--- src/rtl/mem_bus_arbiter_if.sv ---
// rtl/mem_bus_arbiter_if.sv - requester handshake and external byte-bus signals of the arbiter
interface mem_bus_arbiter_if;
   logic        req0;
   logic        req1;
   logic        we0;
   logic        we1;
   logic [23:0] addr0;
   logic [23:0] addr1;
   logic [7:0]  wdata0;
   logic [7:0]  wdata1;
   logic        ack0;
   logic        ack1;
   logic [7:0]  rdata;
   logic [7:0]  bus_lo;
   logic [7:0]  bus_hi;
   logic [7:0]  bus_in;
   logic        busy;
   logic        owner;

   modport master (
      input  req0, req1, we0, we1, addr0, addr1, wdata0, wdata1, bus_in,
      output ack0, ack1, rdata, bus_lo, bus_hi, busy, owner
   );

   modport slave (
      output req0, req1, we0, we1, addr0, addr1, wdata0, wdata1, bus_in,
      input  ack0, ack1, rdata, bus_lo, bus_hi, busy, owner
   );
endinterface

--- src/rtl/mem_bus_arbiter.sv ---
// rtl/mem_bus_arbiter.sv - two-port arbiter sequencing byte transfers over the external memory bus
module mem_bus_arbiter #(
   parameter int PRIORITY_MODE = 0,
   parameter int STARVE_LIMIT  = 4
) (
   input  logic              clk,
   input  logic              rst_n,
   mem_bus_arbiter_if.master bus
);
   localparam logic [3:0] LIMIT = 4'(STARVE_LIMIT);

   typedef enum logic [2:0] {IDLE, ADDR_LO, ADDR_HI, TURN, SAMPLE, DATA, ACK} state_t;

   state_t      state;
   logic [3:0]  starve_cnt;
   logic        last_grant;
   logic        cur_we;
   logic [7:0]  cur_addr_top;
   logic [7:0]  cur_wdata;
   logic        ack0_q;
   logic        ack1_q;
   logic        busy_q;
   logic        owner_q;
   logic [7:0]  rdata_q;
   logic [7:0]  lo_q;
   logic [7:0]  hi_q;
   logic        any_req;
   logic        grant1;
   logic [23:0] win_addr;

   // pick the winner among the requests seen in the IDLE cycle
   always_comb begin
      any_req = bus.req0 | bus.req1;
      grant1  = bus.req1;
      if (bus.req0 && bus.req1) begin
         if (PRIORITY_MODE == 0) begin
            grant1 = ~last_grant;
         end else begin
            grant1 = (starve_cnt != LIMIT);
         end
      end
      win_addr = grant1 ? bus.addr1 : bus.addr0;
   end

   // transfer sequencer; every output is registered alongside the state it belongs to
   always_ff @(posedge clk or negedge rst_n) begin
      if (!rst_n) begin
         state        <= IDLE;
         starve_cnt   <= 4'd0;
         last_grant   <= 1'b1;
         cur_we       <= 1'b0;
         cur_addr_top <= 8'h00;
         cur_wdata    <= 8'h00;
         ack0_q       <= 1'b0;
         ack1_q       <= 1'b0;
         busy_q       <= 1'b0;
         owner_q      <= 1'b0;
         rdata_q      <= 8'h00;
         lo_q         <= 8'h00;
         hi_q         <= 8'h00;
      end else begin
         ack0_q <= 1'b0;
         ack1_q <= 1'b0;
         case (state)
            IDLE: begin
               if (any_req) begin
                  state        <= ADDR_LO;
                  owner_q      <= grant1;
                  last_grant   <= grant1;
                  busy_q       <= 1'b1;
                  cur_we       <= grant1 ? bus.we1 : bus.we0;
                  cur_wdata    <= grant1 ? bus.wdata1 : bus.wdata0;
                  cur_addr_top <= win_addr[23:16];
                  lo_q         <= win_addr[7:0];
                  hi_q         <= win_addr[15:8];
                  if (!grant1) begin
                     starve_cnt <= 4'd0;
                  end else if (bus.req0 && starve_cnt < LIMIT) begin
                     starve_cnt <= starve_cnt + 4'd1;
                  end
               end else begin
                  busy_q <= 1'b0;
                  lo_q   <= 8'h00;
                  hi_q   <= 8'h00;
               end
            end
            ADDR_LO: begin
               state <= ADDR_HI;
               lo_q  <= cur_addr_top;
               hi_q  <= cur_we ? 8'hFF : 8'h00;
            end
            ADDR_HI: begin
               if (cur_we) begin
                  state <= DATA;
                  lo_q  <= cur_wdata;
                  hi_q  <= 8'hFF;
               end else begin
                  state <= TURN;
                  lo_q  <= 8'h00;
                  hi_q  <= 8'h00;
               end
            end
            TURN: begin
               state <= SAMPLE;
               lo_q  <= 8'h00;
               hi_q  <= 8'h00;
            end
            SAMPLE: begin
               state   <= ACK;
               rdata_q <= bus.bus_in;
               ack0_q  <= ~owner_q;
               ack1_q  <= owner_q;
               lo_q    <= 8'h00;
               hi_q    <= 8'h00;
            end
            DATA: begin
               state  <= ACK;
               ack0_q <= ~owner_q;
               ack1_q <= owner_q;
               lo_q   <= 8'h00;
               hi_q   <= 8'h00;
            end
            ACK: begin
               state  <= IDLE;
               busy_q <= 1'b0;
               lo_q   <= 8'h00;
               hi_q   <= 8'h00;
            end
            default: begin
               state  <= IDLE;
               busy_q <= 1'b0;
               lo_q   <= 8'h00;
               hi_q   <= 8'h00;
            end
         endcase
      end
   end

   assign bus.ack0   = ack0_q;
   assign bus.ack1   = ack1_q;
   assign bus.rdata  = rdata_q;
   assign bus.bus_lo = lo_q;
   assign bus.bus_hi = hi_q;
   assign bus.busy   = busy_q;
   assign bus.owner  = owner_q;
endmodule

--- src/flat_wrapper.sv ---
// flat-port wrapper written by rule: the top's interface ports become plain ports
module mem_bus_arbiter_flat 
#(
   parameter int PRIORITY_MODE = 0,
   parameter int STARVE_LIMIT  = 4
)
  (clk, rst_n, bus_req0, bus_req1, bus_we0, bus_we1, bus_addr0, bus_addr1, bus_wdata0, bus_wdata1, bus_bus_in, bus_ack0, bus_ack1, bus_rdata, bus_bus_lo, bus_bus_hi, bus_busy, bus_owner);
  mem_bus_arbiter_if bus_i ();
  input  logic clk;
  input  logic rst_n;
  input wire logic [$bits(bus_i.req0)-1:0] bus_req0;
  input wire logic [$bits(bus_i.req1)-1:0] bus_req1;
  input wire logic [$bits(bus_i.we0)-1:0] bus_we0;
  input wire logic [$bits(bus_i.we1)-1:0] bus_we1;
  input wire logic [$bits(bus_i.addr0)-1:0] bus_addr0;
  input wire logic [$bits(bus_i.addr1)-1:0] bus_addr1;
  input wire logic [$bits(bus_i.wdata0)-1:0] bus_wdata0;
  input wire logic [$bits(bus_i.wdata1)-1:0] bus_wdata1;
  input wire logic [$bits(bus_i.bus_in)-1:0] bus_bus_in;
  output wire logic [$bits(bus_i.ack0)-1:0] bus_ack0;
  output wire logic [$bits(bus_i.ack1)-1:0] bus_ack1;
  output wire logic [$bits(bus_i.rdata)-1:0] bus_rdata;
  output wire logic [$bits(bus_i.bus_lo)-1:0] bus_bus_lo;
  output wire logic [$bits(bus_i.bus_hi)-1:0] bus_bus_hi;
  output wire logic [$bits(bus_i.busy)-1:0] bus_busy;
  output wire logic [$bits(bus_i.owner)-1:0] bus_owner;
  assign bus_i.req0 = bus_req0;
  assign bus_i.req1 = bus_req1;
  assign bus_i.we0 = bus_we0;
  assign bus_i.we1 = bus_we1;
  assign bus_i.addr0 = bus_addr0;
  assign bus_i.addr1 = bus_addr1;
  assign bus_i.wdata0 = bus_wdata0;
  assign bus_i.wdata1 = bus_wdata1;
  assign bus_i.bus_in = bus_bus_in;
  assign bus_ack0 = bus_i.ack0;
  assign bus_ack1 = bus_i.ack1;
  assign bus_rdata = bus_i.rdata;
  assign bus_bus_lo = bus_i.bus_lo;
  assign bus_bus_hi = bus_i.bus_hi;
  assign bus_busy = bus_i.busy;
  assign bus_owner = bus_i.owner;
  mem_bus_arbiter #(.PRIORITY_MODE(PRIORITY_MODE), .STARVE_LIMIT(STARVE_LIMIT)) u_core (.clk(clk), .rst_n(rst_n), .bus(bus_i));
endmodule
--- config.mk ---
export PLATFORM = ihp-sg13g2
export DESIGN_NAME = mem_bus_arbiter_flat
export DESIGN_NICKNAME = d
export VERILOG_FILES = /design/src/rtl/mem_bus_arbiter_if.sv /design/src/rtl/mem_bus_arbiter.sv /design/src/flat_wrapper.sv
export SDC_FILE = /design/constraint.sdc
export NUM_CORES = 1
export LEC_CHECK = 0
export BUFFER_PORTS_ARGS = -buffer_cell sg13g2_buf_2
export CORE_MARGIN = 25
export CORE_UTILIZATION = 45
export CTS_BUF_LIST = sg13g2_buf_8
export CTS_CLUSTER_SIZE = 8
export DETAILED_ROUTE_END_ITERATION = 12
export PLACE_DENSITY = 0.81
export SYNTH_ARGS = -nofsm -noshare
export SYNTH_HDL_FRONTEND = slang
export SYNTH_SLANG_ARGS = --single-unit
--- constraint.sdc ---
create_clock -name clk -period 1.3 [get_ports clk]
set_clock_uncertainty 0.1 [all_clocks]
set_input_delay 0 -clock clk [delete_from_list [all_inputs] [get_ports clk]]
set_output_delay 0 -clock clk [all_outputs]
set_load 0.005 [all_outputs]
==> results.py, run 1 <==
metrics = {
    "final_layout": {
        "ff_latch_area_um2": 2400,
        "drive_gt1_frac": 0.368,
        "layout-area-overhead-vs-synth_pct": 36.0,
        "layout.cells.non_filler": 348,
        "diodes": 0,
        "multiInputGateArea_um2": 1750,
        "layout.nets": 421,
        "num-fill-cells": 432,
    },
    "critical_path": {
        "path_max_fanout": 8,
        "cp-start-kind": "input pin",
        "end_kind": "flip-flop",
        "cp.arrival_ns": 1.17,
        "critPathRequiredTime_ns": 1.26,
        "criticalPathCategory": "input pin to flip-flop",
    },
    "yosys": {
        "synth_top_area_frac": 0.544,
        "synth_area_leaders": "dfrbpq_1 54%, mux2_1 24%, a21o_1 4.6%",
        "ys_ff_latch": 49,
        "synth_nets": 267,
        "syn_area_per_cell_um2": 23.3,
        "ys_seq_area_frac": 0.544,
        "syn_area_um2": 4410,
        "synthDistinctLibCells": 24,
        "synthCells": 189,
        "yosys_warnings": 1,
        "synth.largest_area_cell": "dfrbpq_1",
    },
    "grt": {
        "overflow": 0,
        "grt_start_max_net_pins": 9,
        "grt_use_total": 0.0607,
        "grt_pass1_wl_mm": 14.3,
        "grt_pass1_vias": 1984,
        "grt_use_metal4": 0,
        "use_metal3": 0.0876,
        "top_usage_layer": "Metal2",
        "grt_use_metal2": 0.164,
        "antenna_found_initial": 0,
    },
    "detailed_routing": {
        "first_pass_iters": 4,
        "drt_wl_total_mm": 9.85,
        "drt_iter0_markers": 97,
        "post_drt_wl_per_cell_um": 28.3,
        "via_count": 1843,
        "drc": 0,
        "drtAntennaViolNets": 0,
        "viasPerCell": 5.30,
    },
    "outcome": {
        "outcome": "finished, final reports clean",
    },
    "sta": {
        "fin_crit_sh": 0.934,
        "finalSetupTns_ns": 0,
        "rsz0062_at_grt": "no",
        "post-route-min-period_ns": 1.21,
        "slew_headroom": 0.903,
        "setup_violations": 0,
        "max_freq_mhz": 823,
        "worst_pin_slew_ns": 0.244,
        "slew_violations": 0,
        "final-hold-violation-count": 0,
        "drv_fanout": 0,
    },
    "clocking": {
        "cts_sinks": 49,
        "clk_latency_ns": 0.17,
        "cts.clk_slew.worst_paths_ns": 0.03,
        "clk_path_buf_depth": 2,
        "root_buffer": "buf_8",
        "cts_tree": "built",
        "htree_num_levels": 3,
        "cts_made_buffers": 9,
    },
    "job": {
        "drv_cap": 0,
    },
    "power_and_ir_drop": {
        "p_per_area_nw_per_um2": 982,
        "power.leakage_uw": 0.260,
        "ir_drop_uv": 11900,
        "p_total_uw": 5890,
    },
    "die": {
        "die_w_um": 149,
        "io_pins": 106,
        "start_util": 0.474,
        "die_y_um": 149,
        "core_um2": 9300,
        "nWellTaps": 0,
        "die-area_um2": 22200,
        "num_rows": 25,
    },
    "place": {
        "place_inst": 306,
        "numPortBuffers": 105,
        "dp_hpwl_mm": 7.80,
        "gpl.final_weighted_congestion": 0.536,
    },
    "hold_path": {
        "hold_class": "input pin to flip-flop",
    },
}
==> per-stage QoR <==
| step | utilization | setup slack, ns | cell area (µm²) | hold WS, ns |
|---|---|---|---|---|
| finish | 0.645 | 0.0856 | 5990 | 0.00673 |
| global route | 0.645 | 0.0257 | 5990 | 0.00137 |
| CTS | 0.644 | 0.0711 | 5990 | 0.000194 |
| detailed placement | 0.572 | 0.0850 | 5320 | 0.0919 |
| global placement | 0.572 | 0.155 | 5320 | 0.0903 |
| floorplan | - | 0.223 | 4410 | -0.00299 |
==> final timing paths <==
kind | start | cells past startpoint | slack (ns) | to
min reg2reg | u_core.bus.owner$_DFFE_PN0P_ | 1 | 0.16 | u_core.bus.ack0$_DFF_PN0_
max reg2reg | u_core.state[2]$_DFFE_PN0P_ | 5 | 0.15 | u_core.cur_wdata[2]$_DFFE_PN0P_
min in group asynchronous | rst_n | 2 | 0.33 | u_core.cur_addr_top[7]$_DFFE_PN0P_
max | bus_req0 | 7 | 0.09 | u_core.bus.bus_hi[5]$_DFF_PN0_
min | bus_wdata0[3] | 3 | 0.007 | u_core.cur_wdata[3]$_DFFE_PN0P_
max in group asynchronous | rst_n | 4 | 0.31 | u_core.bus.rdata[0]$_DFFE_PN0P_
==> routing by layer <==
layer / wire length, µm / vias up / share of wire
Metal1: - / 1024 / -
Metal3: 4020 / 16 / 0.41
Metal4: 58 / 0 / 0.0059
Metal2: 5760 / 803 / 0.59
Metal5: 0 / - / 0
==> kinds of logic (layout without fill, tap and decap cells) <==
kind of cell,after synthesis,in the layout,share of synthesized area
compound gates,28,28,0.0740
xor+xnor,1,1,0.00329
buf+inv,13,172,0.0589
flops,49,49,0.544
mux,58,58,0.239
simple gates,40,40,0.0807
==> synth_stat cells <==
cell / instances
a21o_1: 16
nor3_1: 2
nor2b_2: 1
nor2b_1: 11
nand2b_1: 4
nor2_1: 13
buf_1: 3
buf_8: 2
nor3_2: 1
mux2_1: 58
nand2_1: 1
dfrbpq_1: 49
buf_4: 3
nand3_1: 3
buf_16: 3
nor2_2: 1
o21ai_1: 3
a21oi_1: 1
and2_1: 1
inv_1: 2
nand3b_1: 1
xnor2_1: 1
a22oi_1: 8
nand2_2: 1
==> registers in the layout (all words and copies together) (netlist names) <==
| signal | cells |
|---|---|
| u_core.bus.ack0 | 1 |
| u_core.bus.owner | 1 |
| u_core.bus.bus_hi | 8 |
| u_core.bus.rdata | 8 |
| u_core.bus.busy | 1 |
| u_core.bus.bus_lo | 8 |
| u_core.cur_addr_top | 8 |
| u_core.cur_wdata | 8 |
| u_core.bus.ack1 | 1 |
| u_core.state | 3 |
| u_core.cur_we | 1 |
| u_core.last_grant | 1 |
==> cell usage in the layout, fill, tap and decap left out <==
| cell | instances |
|---|---|
| dlygate4sd3_1 | 26 |
| nor2b_1 | 10 |
| dfrbpq_1 | 49 |
| nor2_2 | 1 |
| buf_4 | 1 |
| mux2_1 | 58 |
| xnor2_1 | 1 |
| o21ai_1 | 3 |
| buf_8 | 10 |
| inv_1 | 9 |
| buf_2 | 112 |
| nand3_1 | 3 |
| a21o_1 | 16 |
| and2_1 | 1 |
| a22oi_1 | 8 |
| a21oi_1 | 1 |
| nor3_1 | 2 |
| nand2_2 | 1 |
| nand2_1 | 1 |
| nor3_2 | 1 |
| nor2b_2 | 2 |
| nand3b_1 | 1 |
| buf_1 | 14 |
| nand2b_1 | 4 |
| nor2_1 | 13 |
==> cell type report <==
| type | count | share of cell area |
|---|---|---|
| Sequential cell | 49 | 0.400 |
| Multi-Input combinational cell | 127 | 0.292 |
| Timing Repair Buffer | 154 | 0.264 |
| Clock buffer | 9 | 0.0354 |
| Clock inverter | 7 | 0.00636 |
| Inverter | 2 | 0.00182 |
==> worst max-delay path: stages <==
cell           delay, ns
dlygate4sd3_1       0.36
buf_2               0.10
nand2b_1            0.09
nand2_2             0.13
buf_2               0.18
mux2_1              0.19
a21o_1              0.12
==> power by group <==
group	switching, µW	internal (µW)
sequential	205	3000
combinational	702	1080
clock	369	525
==> timing repair <==
action                                 CTS  global route
endpoints found under the hold margin   24             0
setup endpoints to repair                0             3
setup buffers                            0             0
hold buffers                            26             0
resized for setup                        0             1
No activity file was read; power rests on OpenSTA's default activity.
==> run 2, diff against run 1 <==
clock period = 1.4 ns   (was 1.3 ns; I/O delays follow)
==> run 2 against run 1 <==
  * Worst setup slack better by 0.016 ns
  * Cell count is 3.7% lower
  * Total power is 8.5% lower
  * Combinational power is 11% lower
  * Clock power shrank 7.8%
  * Via count is 1.7% lower
  * Sequential power fell by 7.5%
  * Final area is 3.6% lower
  * Non-clock buffer count down 13
  * Critical path type unchanged
  * Critical endpoint is now u_core.bus.bus_lo[0]$_DFF_PN0_
==> results.py, run 2 (synthesized netlist as in run 1, its figures left out) <==
metrics = {
    "outcome": {
        "outcome": "finished, final reports clean",
    },
    "final_layout": {
        "final_cell_mix": "108 x buf_2, 58 x mux2_1, 49 x dfrbpq_1",
        "drive_gt1_frac": 0.367,
        "layout.nets": 408,
        "diodes": 0,
        "layout-area-overhead-vs-synth_pct": 31.1,
        "num-fill-cells": 460,
        "mostFrequentLayoutCell": "buf_2",
    },
    "die": {
        "start_util": 0.474,
        "io_pins": 106,
        "core_um2": 9300,
        "die_w_um": 149,
        "die-area_um2": 22200,
        "die_y_um": 149,
        "nWellTaps": 0,
        "num_rows": 25,
    },
    "critical_path": {
        "criticalPathCategory": "input pin to flip-flop",
        "cp.arrival_ns": 1.25,
        "critPathRequiredTime_ns": 1.35,
        "cp-start-kind": "input pin",
        "path_max_fanout": 8,
        "end_kind": "flip-flop",
    },
    "sta": {
        "drv_fanout": 0,
        "final-hold-violation-count": 0,
        "setup_violations": 0,
        "slew_violations": 0,
        "slew_headroom": 0.862,
        "rsz0062_at_grt": "no",
        "max_freq_mhz": 770,
        "fin_hold_ws_ns": 0.00859,
        "setup_ws_ns": 0.101,
        "fin_crit_sh": 0.928,
        "worst_pin_slew_ns": 0.347,
        "post-route-min-period_ns": 1.30,
        "finalSetupTns_ns": 0,
    },
    "detailed_routing": {
        "drt_wl_total_mm": 9.43,
        "post_drt_wl_per_cell_um": 28.1,
        "viasPerCell": 5.41,
        "first_pass_iters": 4,
        "via_count": 1811,
        "drt_iter0_markers": 83,
        "maxUsedRoutingLayer": "Metal4",
        "metal4RoutedLength_um": 145,
        "drc": 0,
        "wl_metal2_mm": 5.33,
        "metal3_length_mm": 3.95,
        "drtAntennaViolNets": 0,
    },
    "clocking": {
        "clk_latency_ns": 0.17,
        "htree_num_levels": 3,
        "clk_path_buf_depth": 2,
        "root_buffer": "buf_8",
        "cts_made_buffers": 9,
        "post-cts-setup-buffers": 0,
        "cts.clk_slew.worst_paths_ns": 0.03,
        "cts_tree": "built",
        "cts_sinks": 49,
    },
    "hold_path": {
        "hold_class": "input pin to flip-flop",
    },
    "place": {
        "gpl.final_weighted_congestion": 0.537,
        "dp_hpwl_mm": 7.64,
        "place_ws_ns": 0.173,
        "numPortBuffers": 105,
    },
    "grt": {
        "antenna_found_initial": 0,
        "overflow": 0,
        "grt_use_total": 0.0576,
        "grt_pass1_vias": 1973,
        "grt_pass1_wl_mm": 13.7,
        "grt_start_max_net_pins": 9,
    },
    "power_and_ir_drop": {
        "p_per_area_nw_per_um2": 932,
        "p_total_uw": 5380,
        "power.leakage_uw": 0.266,
        "ir_drop_uv": 9140,
    },
    "job": {
        "drv_cap": 0,
    },
}
-- run 2: changes by cell type in the layout (fill, tap and decap cells not counted), sizes merged --
cell,before,now
buf,137,135
dlygate4sd3,26,15
-- run 2: final timing paths --
check	startpoint	slack (ns)	cells after the start	end
min in group asynchronous	rst_n	0.29	2	u_core.cur_wdata[2]$_DFFE_PN0P_
hold / removal	bus_wdata1[5]	0.009	3	u_core.cur_wdata[5]$_DFFE_PN0P_
hold reg to reg	u_core.bus.owner$_DFFE_PN0P_	0.16	1	u_core.bus.ack0$_DFF_PN0_
setup / recovery	bus_req0	0.10	7	u_core.bus.bus_lo[0]$_DFF_PN0_
setup reg to reg	u_core.state[0]$_DFFE_PN0P_	0.17	4	u_core.cur_wdata[2]$_DFFE_PN0P_
max in group asynchronous	rst_n	0.48	4	u_core.bus.ack0$_DFF_PN0_
-- run 2: final cells by class --
cell class,count,area (µm²),area share
Clock inverter,7,38.1,0.00659
Timing Repair Buffer,141,1370,0.237
Inverter,2,10.9,0.00188
Sequential cell,49,2400,0.415
Multi-Input combinational cell,127,1750,0.303
Clock buffer,9,212,0.0367
-- run 2: through the flow --
stage          instance area [µm²]  utilization  std cells
6_report                      5780        0.622        335
5_1_grt                       5780        0.622        335
4_1_cts                       5780        0.622        335
3_5_place_dp                  5290        0.568        304
3_3_place_gp                  5290        0.568        304
2_1_floorplan                 4410            -        189
-- run 2: what timing repair did --
action / in CTS / in global routing
resized for setup: 0 / 0
hold buffers: 15 / 0
endpoints found under the hold margin: 17 / 0
-- run 2: critical path, stage by stage --
cell and delay, ns:
dlygate4sd3_1 0.36, buf_2 0.10, nand2b_1 0.09, nand2_2 0.14, buf_1 0.23, mux2_1 0.22
a21o_1 0.12
-- run 2: layer usage --
metal   vias to the layer above  GRT usage
Metal1                     1000          -
Metal3                       24     0.0864
Metal5                        -          0
Metal2                      787      0.152
Metal4                        0          0
-- run 2: where the power goes --
part	total, µW	switching (µW)	internal [µW]
combinational	1590	638	953
clock	825	337	488
sequential	2970	182	2790
==> run 3, diff against run 2 <==
RECOVER_POWER = 50   (was not set)
==> run 3 against run 2 <==
  * Fmax shrank 0.54%
  * Sequential share of layout area grew 0.49 points
  * Worst setup slack lost 0.0070 ns
  * Flip-flop and latch count is the same
  * Via count shrank 0.17%
  * Cell count is the same
  * Global-route usage is the same
  * Sequential power is essentially flat
  * Clock power is essentially flat
==> results.py, run 3 (synthesized netlist as in run 1, its figures left out) <==
metrics = {
    "final_layout": {
        "mostFrequentLayoutCell": "buf_2",
        "layout.nets": 408,
        "final_cell_mix": "79 x buf_2, 58 x mux2_1, 49 x dfrbpq_1",
        "layout.cells.non_filler": 335,
        "diodes": 0,
        "layout-area-overhead-vs-synth_pct": 29.6,
        "final_util": 0.614,
        "drive_gt1_frac": 0.275,
    },
    "die": {
        "die_y_um": 149,
        "nWellTaps": 0,
        "num_rows": 25,
        "die_w_um": 149,
        "core_um2": 9300,
        "start_util": 0.474,
        "io_pins": 106,
        "die-area_um2": 22200,
    },
    "detailed_routing": {
        "drtAntennaViolNets": 0,
        "viasPerCell": 5.40,
        "drc": 0,
        "first_pass_iters": 4,
        "post_drt_wl_per_cell_um": 28.1,
        "via_count": 1808,
        "drt_wl_total_mm": 9.40,
        "drt_iter0_markers": 84,
    },
    "sta": {
        "post-route-min-period_ns": 1.31,
        "worst_pin_slew_ns": 0.347,
        "drv_fanout": 0,
        "fin_hold_ws_ns": 0.00867,
        "slew_headroom": 0.862,
        "slew_violations": 0,
        "final-hold-violation-count": 0,
        "setup_ws_ns": 0.0941,
        "rsz0062_at_grt": "no",
        "setup_violations": 0,
        "max_freq_mhz": 766,
        "fin_crit_sh": 0.933,
        "finalSetupTns_ns": 0,
    },
    "power_and_ir_drop": {
        "intPower_uw": 4160,
        "p_clk_frac": 0.155,
        "p_per_area_nw_per_um2": 931,
        "comb_power_share": 0.287,
        "ir_drop_uv": 9120,
        "sequentialPowerShare": 0.557,
        "power.leakage_uw": 0.266,
        "power.switching_uw": 1150,
        "switching_share": 0.217,
    },
    "critical_path": {
        "cp-start-kind": "input pin",
        "timing.rr.start": "u_core.last_grant$_DFFE_PN1P_",
        "r2r_slack_ns": 0.16,
        "path_max_fanout": 8,
        "r2r_end": "u_core.bus.bus_lo[0]$_DFF_PN0_",
        "criticalPathCategory": "input pin to flip-flop",
        "r2r_cells": 5,
        "startpoint": "bus_req0",
        "crit_end": "u_core.bus.bus_lo[0]$_DFF_PN0_",
        "end_kind": "flip-flop",
        "cp.arrival_ns": 1.26,
        "critPathRequiredTime_ns": 1.35,
    },
    "clocking": {
        "post-cts-setup-buffers": 0,
        "htree_num_levels": 3,
        "clk_latency_ns": 0.17,
        "cts_sinks": 49,
        "post_cts_resized": 0,
        "root_buffer": "buf_8",
        "clk_path_buf_depth": 2,
        "cts.clk_slew.worst_paths_ns": 0.03,
        "hold_buffers": 15,
        "cts_tree": "built",
        "cts_made_buffers": 9,
    },
    "grt": {
        "grt_start_max_net_pins": 9,
        "antenna_found_initial": 0,
        "grt_pass1_vias": 1973,
        "grt_pass1_wl_mm": 13.7,
        "grt_use_total": 0.0576,
        "overflow": 0,
    },
    "place": {
        "dp_hpwl_mm": 7.64,
        "place_ws_ns": 0.173,
        "gpl.final_weighted_congestion": 0.537,
        "numPortBuffers": 105,
        "place_inst": 304,
    },
    "job": {
        "drv_cap": 0,
    },
    "hold_path": {
        "hold_class": "input pin to flip-flop",
    },
    "outcome": {
        "outcome": "finished, final reports clean",
    },
}
==> run 3: changes by cell type in the layout (fill, tap and decap cells not counted) <==
cell | previous run | this run
buf_2 | 108 | 79
buf_4 | 2 | 0
buf_1 | 16 | 47
==> run 3: through the flow <==
stage               cell area [µm²]  total power, µW
floorplan                      4410             4200
global placement               5290             4540
detailed placement             5290             4570
CTS                            5780             5440
global route                   5710             5610
finish                         5710             5320
==> run 3: metal layers <==
metal	GRT usage	vias up	wire (µm)
Metal4	0	0	86
Metal2	0.152	789	5390
Metal5	0	-	0
Metal1	-	999	-
Metal3	0.0864	20	3930
==> run 3: power by group through the flow <==
stage          Combinational, µW  Sequential (µW)  Clock (µW)
6_report                    1530             2960         826
5_1_grt                     1690             3020         896
4_1_cts                     1610             2980         850
3_5_place_dp                1580             2990           0
3_3_place_gp                1560             2980           0
2_1_floorplan               1240             2960           0
==> run 3: worst max-delay path, stage by stage <==
cell,delay (ns)
dlygate4sd3_1,0.36
buf_2,0.10
nand2b_1,0.09
nand2_2,0.14
buf_1,0.24
mux2_1,0.22
a21o_1,0.12
==> run 3: layout make-up <==
cell class | instances | area (µm²)
multi-input combinational | 127 | 1750
sequential | 49 | 2400
inverter | 2 | 10.9
clock inverter | 7 | 38.1
timing repair buffer | 141 | 1300
clock buffer | 9 | 212
fill | 477 | 3590
==> run 3: worst min-delay path by stage <==
stage | slack [ns] | depth (start not counted) | to | start
after floorplan | -0.003 | 0 | u_core.bus.ack0$_DFF_PN0_ | rst_n
after global placement | 0.09 | 2 | u_core.bus.rdata[7]$_DFFE_PN0P_ | bus_bus_in[7]
after detailed placement | 0.09 | 2 | u_core.bus.rdata[7]$_DFFE_PN0P_ | bus_bus_in[7]
after CTS | 0.0002 | 3 | u_core.cur_wdata[5]$_DFFE_PN0P_ | bus_wdata1[5]
after global routing | 0.002 | 3 | u_core.cur_wdata[6]$_DFFE_PN0P_ | bus_wdata1[6]
final | 0.009 | 3 | u_core.cur_wdata[5]$_DFFE_PN0P_ | bus_wdata1[5]
